==> src/rtl/proc_pkg.sv <==
// Shared fetch-stage types: FSM state encoding, buffer entry layout, NOP word.
// Latency: n/a (types and constants only).
// Backpressure: n/a.
package proc_pkg;

  // Fetch sequencer states. REQ issues unconditionally because it is only
  // entered with an empty buffer (after reset or a quiet redirect).
  typedef enum logic [1:0] {
    IDLE = 2'd0,
    REQ  = 2'd1,
    WAIT = 2'd2,
    DROP = 2'd3
  } fetch_state_t;

  // Canonical RV NOP (addi x0, x0, 0), available to stages that need a bubble.
  localparam logic [31:0] NOP_INSTR = 32'h0000_0013;

  localparam int ENTRY_W = 96;

  // One instruction buffer slot: fetched word plus the PC it came from.
  typedef struct packed {
    logic [31:0] instr;
    logic [63:0] pc;
  } fetch_entry_t;

endpackage

==> src/rtl/fetch_fifo.sv <==
// Small circular FIFO holding fetched instructions between imem and decode.
// Latency: push visible at head on the next cycle; head is read combinationally.
// Backpressure: full blocks push unless a pop happens in the same cycle; flush empties it.
module fetch_fifo #(
  parameter int WIDTH = 96,
  parameter int DEPTH = 2
) (
  input  logic                     clk,
  input  logic                     reset,
  input  logic                     flush,
  input  logic                     push,
  input  logic [WIDTH-1:0]         push_data,
  input  logic                     pop,
  output logic [WIDTH-1:0]         head_data,
  output logic                     full,
  output logic                     empty,
  output logic [$clog2(DEPTH):0]   count
);

  localparam int AW = $clog2(DEPTH);
  localparam int CW = AW + 1;

  logic [WIDTH-1:0] slots [DEPTH];
  logic [AW-1:0]    wr_ptr;
  logic [AW-1:0]    rd_ptr;
  logic             do_push;
  logic             do_pop;

  assign empty     = (count == '0);
  assign full      = (count == CW'(DEPTH));
  assign do_pop    = pop && !empty;
  // A pop frees the head slot in the same cycle, so a full FIFO may still take a push.
  assign do_push   = push && (!full || do_pop);
  assign head_data = slots[rd_ptr];

  // Pointer and occupancy bookkeeping; DEPTH is a power of two so pointers wrap naturally.
  always_ff @(posedge clk) begin
    if (reset || flush) begin
      wr_ptr <= '0;
      rd_ptr <= '0;
      count  <= '0;
    end else begin
      if (do_push) wr_ptr <= wr_ptr + AW'(1);
      if (do_pop)  rd_ptr <= rd_ptr + AW'(1);
      case ({do_push, do_pop})
        2'b10:   count <= count + CW'(1);
        2'b01:   count <= count - CW'(1);
        default: count <= count;
      endcase
    end
  end

  // Storage array; contents need no reset because occupancy guards every read.
  always_ff @(posedge clk) begin
    if (do_push) slots[wr_ptr] <= push_data;
  end

endmodule

==> src/rtl/instr_fetch_unit.sv <==
// Instruction fetch: single-outstanding imem requests into a small buffer toward decode.
// Latency: imem response to if_valid is 1 cycle; 1 instr per 2 cycles with a 1-cycle imem.
// Backpressure: id_ready low stalls the head; no request issues without a guaranteed free slot.
module instr_fetch_unit
  import proc_pkg::*;
#(
  parameter logic [63:0] RESET_ADDR = 64'h0,
  parameter int          BUF_DEPTH  = 2
) (
  input  logic        clk,
  input  logic        reset,
  output logic [63:0] curAddress,
  input  logic [63:0] nextAddress,
  input  logic        redirect_valid,
  input  logic [63:0] redirect_addr,
  output logic        imem_req,
  output logic [63:0] imem_addr,
  input  logic        imem_rvalid,
  input  logic [31:0] imem_rdata,
  output logic        if_valid,
  output logic [31:0] if_instr,
  output logic [63:0] if_pc,
  input  logic        id_ready
);

  localparam int CNT_W = $clog2(BUF_DEPTH) + 1;
  localparam logic [CNT_W-1:0] DEPTH_CNT = CNT_W'(BUF_DEPTH);

  fetch_state_t state;
  fetch_state_t state_nxt;
  logic [63:0]  pc_q;
  logic [63:0]  pc_nxt;
  logic         req;
  logic         push;
  logic         pop;
  logic         slot_free;
  logic         fifo_full;
  logic         fifo_empty;
  logic [CNT_W-1:0] fifo_count;
  fetch_entry_t push_entry;
  fetch_entry_t head_entry;

  assign pop        = !fifo_empty && id_ready;
  // Only IDLE consults this and IDLE has nothing in flight, so occupancy minus
  // the same-cycle pop must leave room for the one response we are about to request.
  assign slot_free  = !fifo_full || pop;
  assign push_entry = '{instr: imem_rdata, pc: pc_q};

  assign curAddress = pc_q;
  assign imem_addr  = pc_q;
  assign imem_req   = req && !reset;
  assign if_valid   = !fifo_empty;
  assign if_instr   = fifo_empty ? 32'h0 : head_entry.instr;
  assign if_pc      = fifo_empty ? 64'h0 : head_entry.pc;

  // Next-state, request, push and PC selection; redirect overrides every other event.
  always_comb begin
    state_nxt = state;
    pc_nxt    = pc_q;
    req       = 1'b0;
    push      = 1'b0;
    case (state)
      REQ: begin
        req       = 1'b1;
        state_nxt = WAIT;
      end
      IDLE: begin
        if (slot_free) begin
          req       = 1'b1;
          state_nxt = WAIT;
        end
      end
      WAIT: begin
        if (imem_rvalid) begin
          push      = 1'b1;
          pc_nxt    = nextAddress;
          state_nxt = IDLE;
        end
      end
      DROP: begin
        if (imem_rvalid) state_nxt = IDLE;
      end
      default: state_nxt = REQ;
    endcase
    if (redirect_valid) begin
      req    = 1'b0;
      push   = 1'b0;
      pc_nxt = redirect_addr;
      if (state == WAIT || state == DROP) begin
        // A response landing this cycle is the stale one; otherwise wait it out in DROP.
        state_nxt = imem_rvalid ? IDLE : DROP;
      end else begin
        state_nxt = REQ;
      end
    end
  end

  // State and PC registers with synchronous reset into REQ at RESET_ADDR.
  always_ff @(posedge clk) begin
    if (reset) begin
      state <= REQ;
      pc_q  <= RESET_ADDR;
    end else begin
      state <= state_nxt;
      pc_q  <= pc_nxt;
    end
  end

  fetch_fifo #(
    .WIDTH (ENTRY_W),
    .DEPTH (BUF_DEPTH)
  ) u_fifo (
    .clk       (clk),
    .reset     (reset),
    .flush     (redirect_valid),
    .push      (push),
    .push_data (push_entry),
    .pop       (pop),
    .head_data (head_entry),
    .full      (fifo_full),
    .empty     (fifo_empty),
    .count     (fifo_count)
  );

  // Occupancy can never exceed the buffer depth.
  always_ff @(posedge clk) begin
    if (!reset) assert (fifo_count <= DEPTH_CNT);
  end

endmodule

==> config.mk <==
export PLATFORM = asap7
export DESIGN_NAME = instr_fetch_unit
export DESIGN_NICKNAME = d
export VERILOG_FILES = /design/src/rtl/proc_pkg.sv /design/src/rtl/fetch_fifo.sv /design/src/rtl/instr_fetch_unit.sv
export SDC_FILE = /design/constraint.sdc
export NUM_CORES = 1
export LEC_CHECK = 0
export BUFFER_PORTS_ARGS = -buffer_cell BUFx3_ASAP7_75t_R
export CELL_PAD_IN_SITES_DETAIL_PLACEMENT = 1
export CELL_PAD_IN_SITES_GLOBAL_PLACEMENT = 1
export CORE_MARGIN = 1.5
export CORE_UTILIZATION = 45
export CORNER = BC
export CTS_BUF_LIST = BUFx8_ASAP7_75t_R BUFx16f_ASAP7_75t_R
export DETAILED_ROUTE_END_ITERATION = 16
export GPL_TIMING_DRIVEN = 0
export MAX_ROUTING_LAYER = M5
export PLACE_DENSITY_LB_ADDON = 0.12
export SETUP_SLACK_MARGIN = 10.0
export SLEW_MARGIN = 10
export SYNTH_ARGS = -nofsm -noshare
export SYNTH_HDL_FRONTEND = slang
export SYNTH_SLANG_ARGS = --single-unit
==> constraint.sdc <==
# times in ps, capacitances in fF
create_clock -name clk -period 390 [get_ports clk]
set_input_delay 78 -clock clk [delete_from_list [all_inputs] [get_ports clk]]
set_output_delay 78 -clock clk [all_outputs]
set_load 3 [all_outputs]
# Yosys cells after proc, flatten, opt, wreduce, memory -nomap -nowiden
# Memory sizes are Yosys's and may differ from the RTL's. A register that Yosys moved wholly into a read port is not among the register bits.
# Index checks and enable logic that the tools add are counted.
# totals
regBits	70
latch_bits	0
ramBits	192
romBits	0
inputBits	165
out_inout_bits	226
wordCells	59
mem_count	1
# memory_table
name	words	word_bits	rd	rd_ports_with_merged_regs	write_ports	line_no	text
u_fifo.slots	2	96	1	1	1	fetch_fifo.sv:23	logic [WIDTH-1:0] slots [DEPTH];
# op_classes
add_sub_neg	4
mul	0
div_mod_pow	0
order_cmp	0
eq_ne	8
n_shift	0
n_mux	22
bitwise_logic	0
reduce_logical	19
# op_table
op	n
$mux 64	4
$mux 32	1
$mux 2	5
$mux 1	9
$eq 2x2->1 const B	4
$pmux 2 s3	1
$reduce_bool 2->1	3
$eq 2x1->1 const B	2
$logic_and 1x1->1	4
$logic_not 2->1	2
$logic_or 1x1->1	4
$pmux 2 s2	1
$reduce_and 2->1	2
$logic_not 1->1	3
$ne 3x1->1 const B	1
$ne 3x3->1 const B	1
$add 1x1->1 const B	2
$add 2x1->2 const B	1
$pmux 1 s2	1
$reduce_or 2->1	1
$sub 2x1->2 const B	1

# Depth between registers and ports, before layout
# Gate-level depths: netlist of run 1.
# logic_depth
ltp_word	8
ltp_mapped	8
mapped_depth_nobuf	4

# Hierarchy
# A second synthesis of run 1 with hierarchy kept.
# hier_totals
hier_cells	1587
hier_area_um2	200.110
# modules_own_cells
module	instances	cells_per_inst	area_per_inst_um2	seq_area_each_um2
fetch_fifo	1	971	125.330	57.445
instr_fetch_unit	1	616	74.781	19.246

# Worst setup path before layout of run 1
# Ideal clock, no wire load.
# synth_timing
kind	input to output
startpoint	in id_ready
endpoint	out imem_req
t_arrival_ps	182.5
required_time_ps	312.0
setup_slack_ps	129.5
path_stages	4
path_buffers	2
path_cell_list	OR3x1 > BUFx2 > BUFx2 > OA211x2
# synth_via
elab_chain_cells	6
# synth_rtl
element	line_no	text
start, declared	instr_fetch_unit.sv:23	input logic id_ready
$logic_and 1x1->1	instr_fetch_unit.sv:43	assign pop = !fifo_empty && id_ready;
$logic_or 1x1->1	instr_fetch_unit.sv:46	assign slot_free = !fifo_full || pop;
$mux 1	instr_fetch_unit.sv:68	if (slot_free) begin
$pmux 1 s2	instr_fetch_unit.sv:62	case (state)
$mux 1	instr_fetch_unit.sv:85	if (redirect_valid) begin
$logic_and 1x1->1	instr_fetch_unit.sv:51	assign imem_req = req && !reset;
end, declared	instr_fetch_unit.sv:16	output logic imem_req,
# No other way between the ends.

# Worst setup path after layout of run 1
# layout_timing
startpoint	reg u_fifo.count[0]
endpoint	out imem_req
# layout_via
elab_chain_cells	8
word_cells_on_any_way	10
classes_between	eq/ne: 1; mux: 3; reduce/logical: 6
# layout_rtl
element	line_no	text
start, declared	fetch_fifo.sv:17	output logic [$clog2(DEPTH):0] count
start signal, assigned	fetch_fifo.sv:46	2'b10: count <= count + CW'(1);
start signal, assigned	fetch_fifo.sv:47	2'b01: count <= count - CW'(1);
start signal, assigned	fetch_fifo.sv:48	default: count <= count;
$logic_not 2->1	fetch_fifo.sv:29	assign empty = (count == '0);
$logic_not 1->1	instr_fetch_unit.sv:43	
$logic_and 1x1->1	instr_fetch_unit.sv:43	
$logic_or 1x1->1 *	instr_fetch_unit.sv:46	
$mux 1 *	instr_fetch_unit.sv:68	
$pmux 1 s2 *	instr_fetch_unit.sv:62	
$mux 1 *	instr_fetch_unit.sv:85	
$logic_and 1x1->1 *	instr_fetch_unit.sv:51	
# Mark *: on every way between the ends. The rest lies on a longest branch, timed or not.

==> summary.md, run 1 <==
| Metric | Value |
|---|---|
| Outcome | `finished clean` |
| VDD IR-drop max | `4250 uV` |
| Most common cell in the synthesized netlist | `DFFHQNx1` |
| Leak | `0.170 uW` |
| Post-Syn Nets | `1,712` |
| Seq/Total Area, Yosys | `0.405` |
| Critical path type | `flop to output pin` |
| Hold Crit Class | `input port to flop` |
| Final hold vios | `0` |
| R2R Path Start | `state[1]$_SDFFE_PP0P_` |
| Top cells by area, synth | `DFFHQNx1, OA211x2, BUFx2, AND4x1, AO21x1` |
| Buffers added on ports | `389` |
| Total of cells resized after clock tree synthesis | `0` |
| Switching Fraction | `0.258` |
| Clock insertion delay at the later pin of the skew report | `65 ps` |
| Clock Tree Root | `BUFx8` |
| Core Footprint | `414 um^2` |
| CTS Hold Buffers Added | `0` |
| Worst reg2reg path endpoint | `u_fifo.slots[1][13]$_DFFE_PP_` |
| Initial drt markers | `293` |
| Finished Layout Cells | `2,139` |
| DR DRC count | `0` |
| Syn avg cell area | `0.122 um^2` |
| Critical Path End | `imem_req` |
| CTS tree | `done` |
| Via count | `15,800` |
| Final setup fails | `0` |
| GR M2 Demand/Resource | `0.256` |
| Period minus WS final | `348 ps` |
| Max-slew violations | `0` |
| Pin count of the biggest net entering global routing | `15` |
| Footprint of the multi-input gates | `86.8 um^2` |
| Period utilization | `0.892` |
| Clock power frac | `0.304` |
| Bufs on Longest Clock Path | `3` |
| Pre-antenna DRT Iters | `5` |
| Reg power frac | `0.510` |
| Nets | `2,134` |
| Setup total negative slack | `0 ps` |
| CP Launch Point | `u_fifo.count[0]$_SDFFE_PP0P_` |
| Vias in the first global route | `15,200` |
| Grt peak-use layer | `M2` |
| P_int | `1930 uW` |
| Crit. End Element | `output pin` |
| Unique cell type count in the Yosys netlist | `22` |
| Leading area contributor after synthesis | `DFFHQNx1` |
| Layout cell share with drive strength beyond 1 | `0.507` |
| Setup Fix Bufs, Post-CTS | `0` |
| Cts bufs inserted | `31` |
| Final ANT Viol Nets | `0` |
| Final Routed Wirelength | `5660 um` |
| Worst Path Max Fanout | `10` |
| WL/cell | `2.65 um` |
| Total GRT Usage | `0.154` |
| H-tree Lvls | `1` |
| Mapped Area | `189 um^2` |
| Vias per inst | `7.39` |
| Rows | `75` |
| Die area | `552 um^2` |
| Commonest cells post-synth | `DFFHQNx1, INVx1, BUFx2, OA211x2, AO21x1` |
| R2R setup slack | `178 ps` |
| Clock transition at the registers of the reported paths | `13 ps` |
| Fill count | `3,121` |
| Number of placed instances with taps included | `2,086` |
| Setup crit start kind | `flop` |
| Normalized max-slew margin | `0.791` |
| GRT M3 Usage | `0.232` |
| Inserted Diodes | `0` |
| Fmax | `2.87 GHz` |
| Cells after Synth | `1,547` |
| Top-area cell type share of the netlist area | `0.405` |
| PD cells | `11,100 mW/mm^2` |
| Sink Count | `263` |
| Detailed placement HPWL | `4370 um` |
| Max cap viols | `0` |
| Area Growth Syn to Fin | `24.0%` |
| RSZ-0062 raised after global routing | `no` |
| Least-Margin Pin Slew | `66.9 ps` |
| #FFs+latches synth | `263` |
| Main synth FF type | `DFFHQNx1` |
| Die W | `23.5 um` |
| Sw power | `669 uW` |
| Grt ovf | `0` |
| IO Pins | `391` |
| Asr flop ratio synth | `0` |
| Combinational Power Share | `0.186` |
| Final Skew | `4.10 ps` |
| Initial core utilization | `0.456` |
| Synth warn | `1` |
| CP required | `312 ps` |
| Vert. Die Dim | `23.5 um` |
| Register Area | `76.7 um^2` |
| CP arrival | `270 ps` |
| GP Congestion | `0.644` |
| M4 GRT Util | `0.0463` |
| Worst r2r path cells | `7` |
| First-pass GRT wire length | `8430 um` |
==> per-layer routing <==
layer	wire length [um]	up-vias
M1	-	6085
M2	2130	8463
M3	2570	988
M4	609	277
M5	345	0
M6	0	0
M7	0	-
==> layout make-up <==
type / instances / area share
multi-input combinational: 868 / 0.370
clock buffer: 36 / 0.0268
sequential: 263 / 0.327
tap: 150 / 0.0186
inverter: 201 / 0.0376
clock inverter: 17 / 0.00329
buffer: 215 / 0.0720
timing repair buffer: 389 / 0.145
==> flip-flops by register name, indices dropped and copies added (netlist names), named ones only <==
name / flops
u_fifo.rd_ptr: 1
u_fifo.slots: 192
u_fifo.wr_ptr: 1
curAddress: 64
state: 2
u_fifo.count: 2
==> power by group through the flow <==
| stage | combinational, uW | clock [uW] | sequential, uW |
|---|---|---|---|
| after floorplan | 336 | 0 | 1350 |
| after detailed placement | 483 | 0 | 1360 |
| final | 483 | 788 | 1320 |
| after global placement | 477 | 0 | 1350 |
| after global routing | 507 | 826 | 1330 |
| after CTS | 486 | 791 | 1330 |
==> layout by cell type, fill, tap and decap left out, drive strengths merged, types with 5 or more instances in the layout <==
cell type,count
BUF,640
DFFHQN,263
INV,218
OA211,163
AO21,132
AND4,129
NAND2,100
OA21,71
OR4,65
AOI21,65
AND2,64
OR2,64
OR3,5
==> metrics by stage <==
stage | hold slack [ps] | utilization | worst slack (ps) | power (uW) | area (um^2)
floorplan | 36.6 | - | 129 | 1680 | 189
global placement | 37.3 | 0.549 | 79.0 | 1830 | 228
detailed placement | 37.7 | 0.549 | 79.2 | 1840 | 228
CTS | 24.6 | 0.566 | 40.2 | 2600 | 235
global route | 23.0 | 0.566 | 31.2 | 2660 | 235
finish | 27.7 | 0.566 | 42.0 | 2600 | 235
==> worst min-delay path by stage <==
stage,end,cells after the start,start,slack (ps)
detailed placement,u_fifo.slots[0][5]$_DFFE_PP_,1,u_fifo.slots[0][5]$_DFFE_PP_,38
finish,state[0]$_SDFFE_PP1P_,2,reset,28
floorplan,u_fifo.slots[0][10]$_DFFE_PP_,1,u_fifo.slots[0][10]$_DFFE_PP_,37
global route,state[0]$_SDFFE_PP1P_,2,reset,23
global placement,u_fifo.slots[0][7]$_DFFE_PP_,1,u_fifo.slots[0][7]$_DFFE_PP_,37
CTS,state[0]$_SDFFE_PP1P_,2,reset,25
==> worst max-delay path, cell delays in order (launching register included) <==
cell	delay, ps
DFFHQNx1	52
INVx1	13
OR3x1	32
BUFx2	32
BUFx2	29
OA211x2	26
BUFx3	16
==> cell families (layout without fill, tap and decap cells) <==
family | count (synthesis) | count (layout) | synth area share
buffers and inverters | 416 | 858 | 0.136
AND/OR/NAND/NOR | 434 | 434 | 0.216
flip-flops | 263 | 263 | 0.405
AO/OA/AOI/OAI | 433 | 433 | 0.242
XOR/XNOR | 1 | 1 | 0.000848
No activity file was read; power rests on OpenSTA's default activity.
==> run 2, diff against run 1 <==
ABC_AREA = 1   (was default)
==> run 2 against run 1 <==
Effect of this change: core utilization grew 0.22 points; die area is 0.25% lower; critical path type unchanged; register-to-register slack gained 5 ps; non-clock buffer count is 41 lower; clock-buffer cell count grew 3; combinational power is 10% higher; synthesized cell count decreased by 4.7%; setup slack better by 12 ps.
==> summary.md, run 2 <==
| Metric | Value |
|---|---|
| First-pass GRT wire length | `7720 um (-8.4%)` |
| IO Pins | `391 (unchanged)` |
| Critical path type | `flop to output pin` |
| Top-area cell type share of the netlist area | `0.407 (+0.00116)` |
| Most frequent cells in the layout | `BUFx3, NAND2x1, DFFHQNx1` |
| DR DRC count | `0 (unchanged)` |
| Layout cell share with drive strength beyond 1 | `0.472 (-0.0347)` |
| Top cells by area, synth | `DFFHQNx1, NAND2x1, OA211x2, OAI21x1, BUFx2` |
| CP Cell Sequence | `NAND2x1 > BUFx2 > BUFx2 > OA211x2 > BUFx3` |
| P_int | `2030 uW (+5.1%)` |
| GP Congestion | `0.598 (-7.1%)` |
| Period minus WS final | `336 ps (-12.0 ps)` |
| Bufs on Longest Clock Path | `3 (unchanged)` |
| Unique cell type count in the Yosys netlist | `23 (+4.5%)` |
| Asr flop ratio synth | `0 (unchanged)` |
| Register Area | `76.7 um^2 (unchanged)` |
| Max cap viols | `0 (unchanged)` |
| Reg power frac | `0.508 (-0.002)` |
| Final setup fails | `0 (unchanged)` |
| Leak | `0.170 uW (+0.19%)` |
| Mapped Area | `189 um^2 (-0.28%)` |
| Post-Syn Nets | `1,640 (-4.2%)` |
| Final Skew | `3.31 ps (-0.785 ps)` |
| Main synth FF type | `DFFHQNx1` |
| CP required | `312 ps (about the same)` |
| Final Routed Wirelength | `5110 um (-9.7%)` |
| CP dominant cell by count | `BUFx2` |
| Inserted Diodes | `0 (unchanged)` |
| Clock power frac | `0.300 (-0.004)` |
| Wire length on M3 | `2320 um (-9.8%)` |
| Clock insertion delay at the later pin of the skew report | `63 ps (-2 ps)` |
| Seq/Total Area, Yosys | `0.407 (+0.00116)` |
| Max-slew violations | `0 (unchanged)` |
| Slowest CP cell | `DFFHQNx1` |
| Area Growth Syn to Fin | `24.6%` |
| Setup crit start kind | `flop` |
| Total of cells resized after clock tree synthesis | `0 (unchanged)` |
| Outcome | `finished clean` |
| Fill count | `3,083 (-1.2%)` |
| Vias per inst | `6.83 (-7.7%)` |
| M2 WL | `1990 um (-6.8%)` |
| RSZ-0062 raised after global routing | `no` |
| Pre-CTS setup slack | `119 ps (+39.7 ps)` |
| Pre-antenna DRT Iters | `4 (-1)` |
| Setup total negative slack | `0 ps (unchanged)` |
| Via count | `14,100 (-11%)` |
| Footprint of the multi-input gates | `88.1 um^2 (+1.6%)` |
| Commonest cells post-synth | `NAND2x1, DFFHQNx1, INVx1, OA211x2, OAI21x1` |
| Critical path's largest stage delay | `49 ps (-3 ps)` |
| Least-Margin Pin Slew | `64.7 ps (-2.17 ps)` |
| Period utilization | `0.861 (-0.0308)` |
| Syn avg cell area | `0.128 um^2 (+4.6%)` |
| Largest register FFs | `192 (unchanged)` |
| Most common cell in the synthesized netlist | `NAND2x1` |
| #FFs+latches synth | `263 (unchanged)` |
| Hold Crit Class | `input port to flop` |
| Rows | `75 (unchanged)` |
| Buffers added on ports | `390 (+0.26%)` |
| Total GRT Usage | `0.142 (-0.0120)` |
| PD cells | `11,800 mW/mm^2 (+6.8%)` |
| Nets | `2,063 (-3.3%)` |
| Die W | `23.5 um (-0.12%)` |
| Sw power | `749 uW (+12%)` |
| M4 wire length | `486 um (-20%)` |
| Final WS setup | `54.0 ps (+12.0 ps)` |
| Worst Path Max Fanout | `10 (unchanged)` |
| Leading area contributor after synthesis | `DFFHQNx1` |
| VDD IR-drop max | `4130 uV (-2.9%)` |
| Fmax | `2.98 GHz (+3.6%)` |
| CTS tree | `done` |
| Pin count of the biggest net entering global routing | `15 (unchanged)` |
| Initial drt markers | `243 (-17%)` |
| CP arrival | `258 ps (-12 ps)` |
| Normalized max-slew margin | `0.798 (+0.00677)` |
| Initial core utilization | `0.456 (about the same)` |
| Vias in the first global route | `14,100 (-6.9%)` |
| Detailed placement HPWL | `4040 um (-7.6%)` |
| H-tree Lvls | `1 (unchanged)` |
| Final ANT Viol Nets | `0 (unchanged)` |
| Synth warn | `1 (unchanged)` |
| Cells after Synth | `1,475 (-4.7%)` |
| WL/cell | `2.47 um (-6.7%)` |
| CTS Hold Buffers Added | `0 (unchanged)` |
| Setup Fix Bufs, Post-CTS | `0 (unchanged)` |
| Vert. Die Dim | `23.5 um (-0.12%)` |
| Final hold vios | `0 (unchanged)` |
| Clock Tree Root | `BUFx8` |
| Switching Fraction | `0.270 (+0.0123)` |
| Cts bufs inserted | `31 (unchanged)` |
| Commonest non-fill, non-tap cell in the layout | `BUFx3` |
| Core Footprint | `413 um^2 (-0.26%)` |
| Die area | `551 um^2 (-0.25%)` |
| Biggest register | `u_fifo.slots` |
| Clock transition at the registers of the reported paths | `13 ps (about the same)` |
| Grt ovf | `0 (unchanged)` |
| Crit. End Element | `output pin` |
| Combinational Power Share | `0.192 (+0.006)` |
| Sink Count | `263 (unchanged)` |
## run 2: changes by cell type after synthesis, sizes merged, moves of 3 or more
cell	before	now
AND4	129	0
AO21	132	2
BUF	215	173
INV	201	171
NAND2	100	357
NAND3	0	4
NOR2	2	7
OA21	71	67
OA211	163	160
OAI21	0	131
OR2	64	0
OR3	5	1
OR4	65	0
## run 2: area by class of cell
class	count	area share
Buffer	173	0.0694
Inverter	171	0.0320
Clock inverter	15	0.00428
Sequential cell	263	0.326
Timing Repair Buffer	390	0.145
Clock buffer	39	0.0290
Tap cell	150	0.0186
Multi-Input combinational cell	868	0.375
## run 2: path summary, 6_finish.rpt
kind / cells after the start / slack (ps) / to / from
min: 3 / 26 / u_fifo.slots[0][64]$_DFFE_PP_ / imem_rdata[0]
max reg2reg: 8 / 183 / u_fifo.slots[1][58]$_DFFE_PP_ / state[0]$_SDFFE_PP1P_
min reg2reg: 1 / 35 / u_fifo.slots[1][71]$_DFFE_PP_ / u_fifo.slots[1][71]$_DFFE_PP_
max: 5 / 54 / if_pc[53] / u_fifo.count[0]$_SDFFE_PP0P_
## run 2: metrics by stage
stage                     power, uW  hold slack (ps)   util  instances  cell area [um^2]
after floorplan                1800             34.0      -       1475               189
after global placement         1970             34.7  0.549       2015               227
after detailed placement       1980             34.9  0.549       2015               227
after CTS                      2790             22.8  0.568       2069               235
after global routing           2850             23.2  0.568       2069               235
final                          2770             26.4  0.568       2069               235
## run 2: logic make-up (layout without fill, tap and decap cells)
kind of cell	count (synthesis)	count (layout)	synth area share
and+or+nand+nor	441	441	0.209
AOI/OAI and AO/OA	427	427	0.259
buffers and inverters	344	788	0.126
DFF	263	263	0.407
## run 2: worst max-delay path, delay by kind of cell (launching register included)
family | cells | cell delay [ps]
compound gates | 1 | 24
flops | 1 | 49
buf+inv | 3 | 77
simple gates | 1 | 40
## run 2: power groups by stage
stage	Combinational (uW)	Clock [uW]	Sequential, uW
after CTS	537	843	1410
after global placement	527	0	1440
after global routing	560	876	1420
after floorplan	371	0	1430
final	532	832	1410
after detailed placement	535	0	1440
## run 2: per-layer routing
layer | track usage | vias up | part of all wire
M1 | - | 5544 | -
M6 | - | 0 | 0
M2 | 0.236 | 7610 | 0.39
M4 | 0.0440 | 257 | 0.095
M3 | 0.215 | 712 | 0.45
M7 | - | - | 0
M5 | 0.0398 | 0 | 0.061
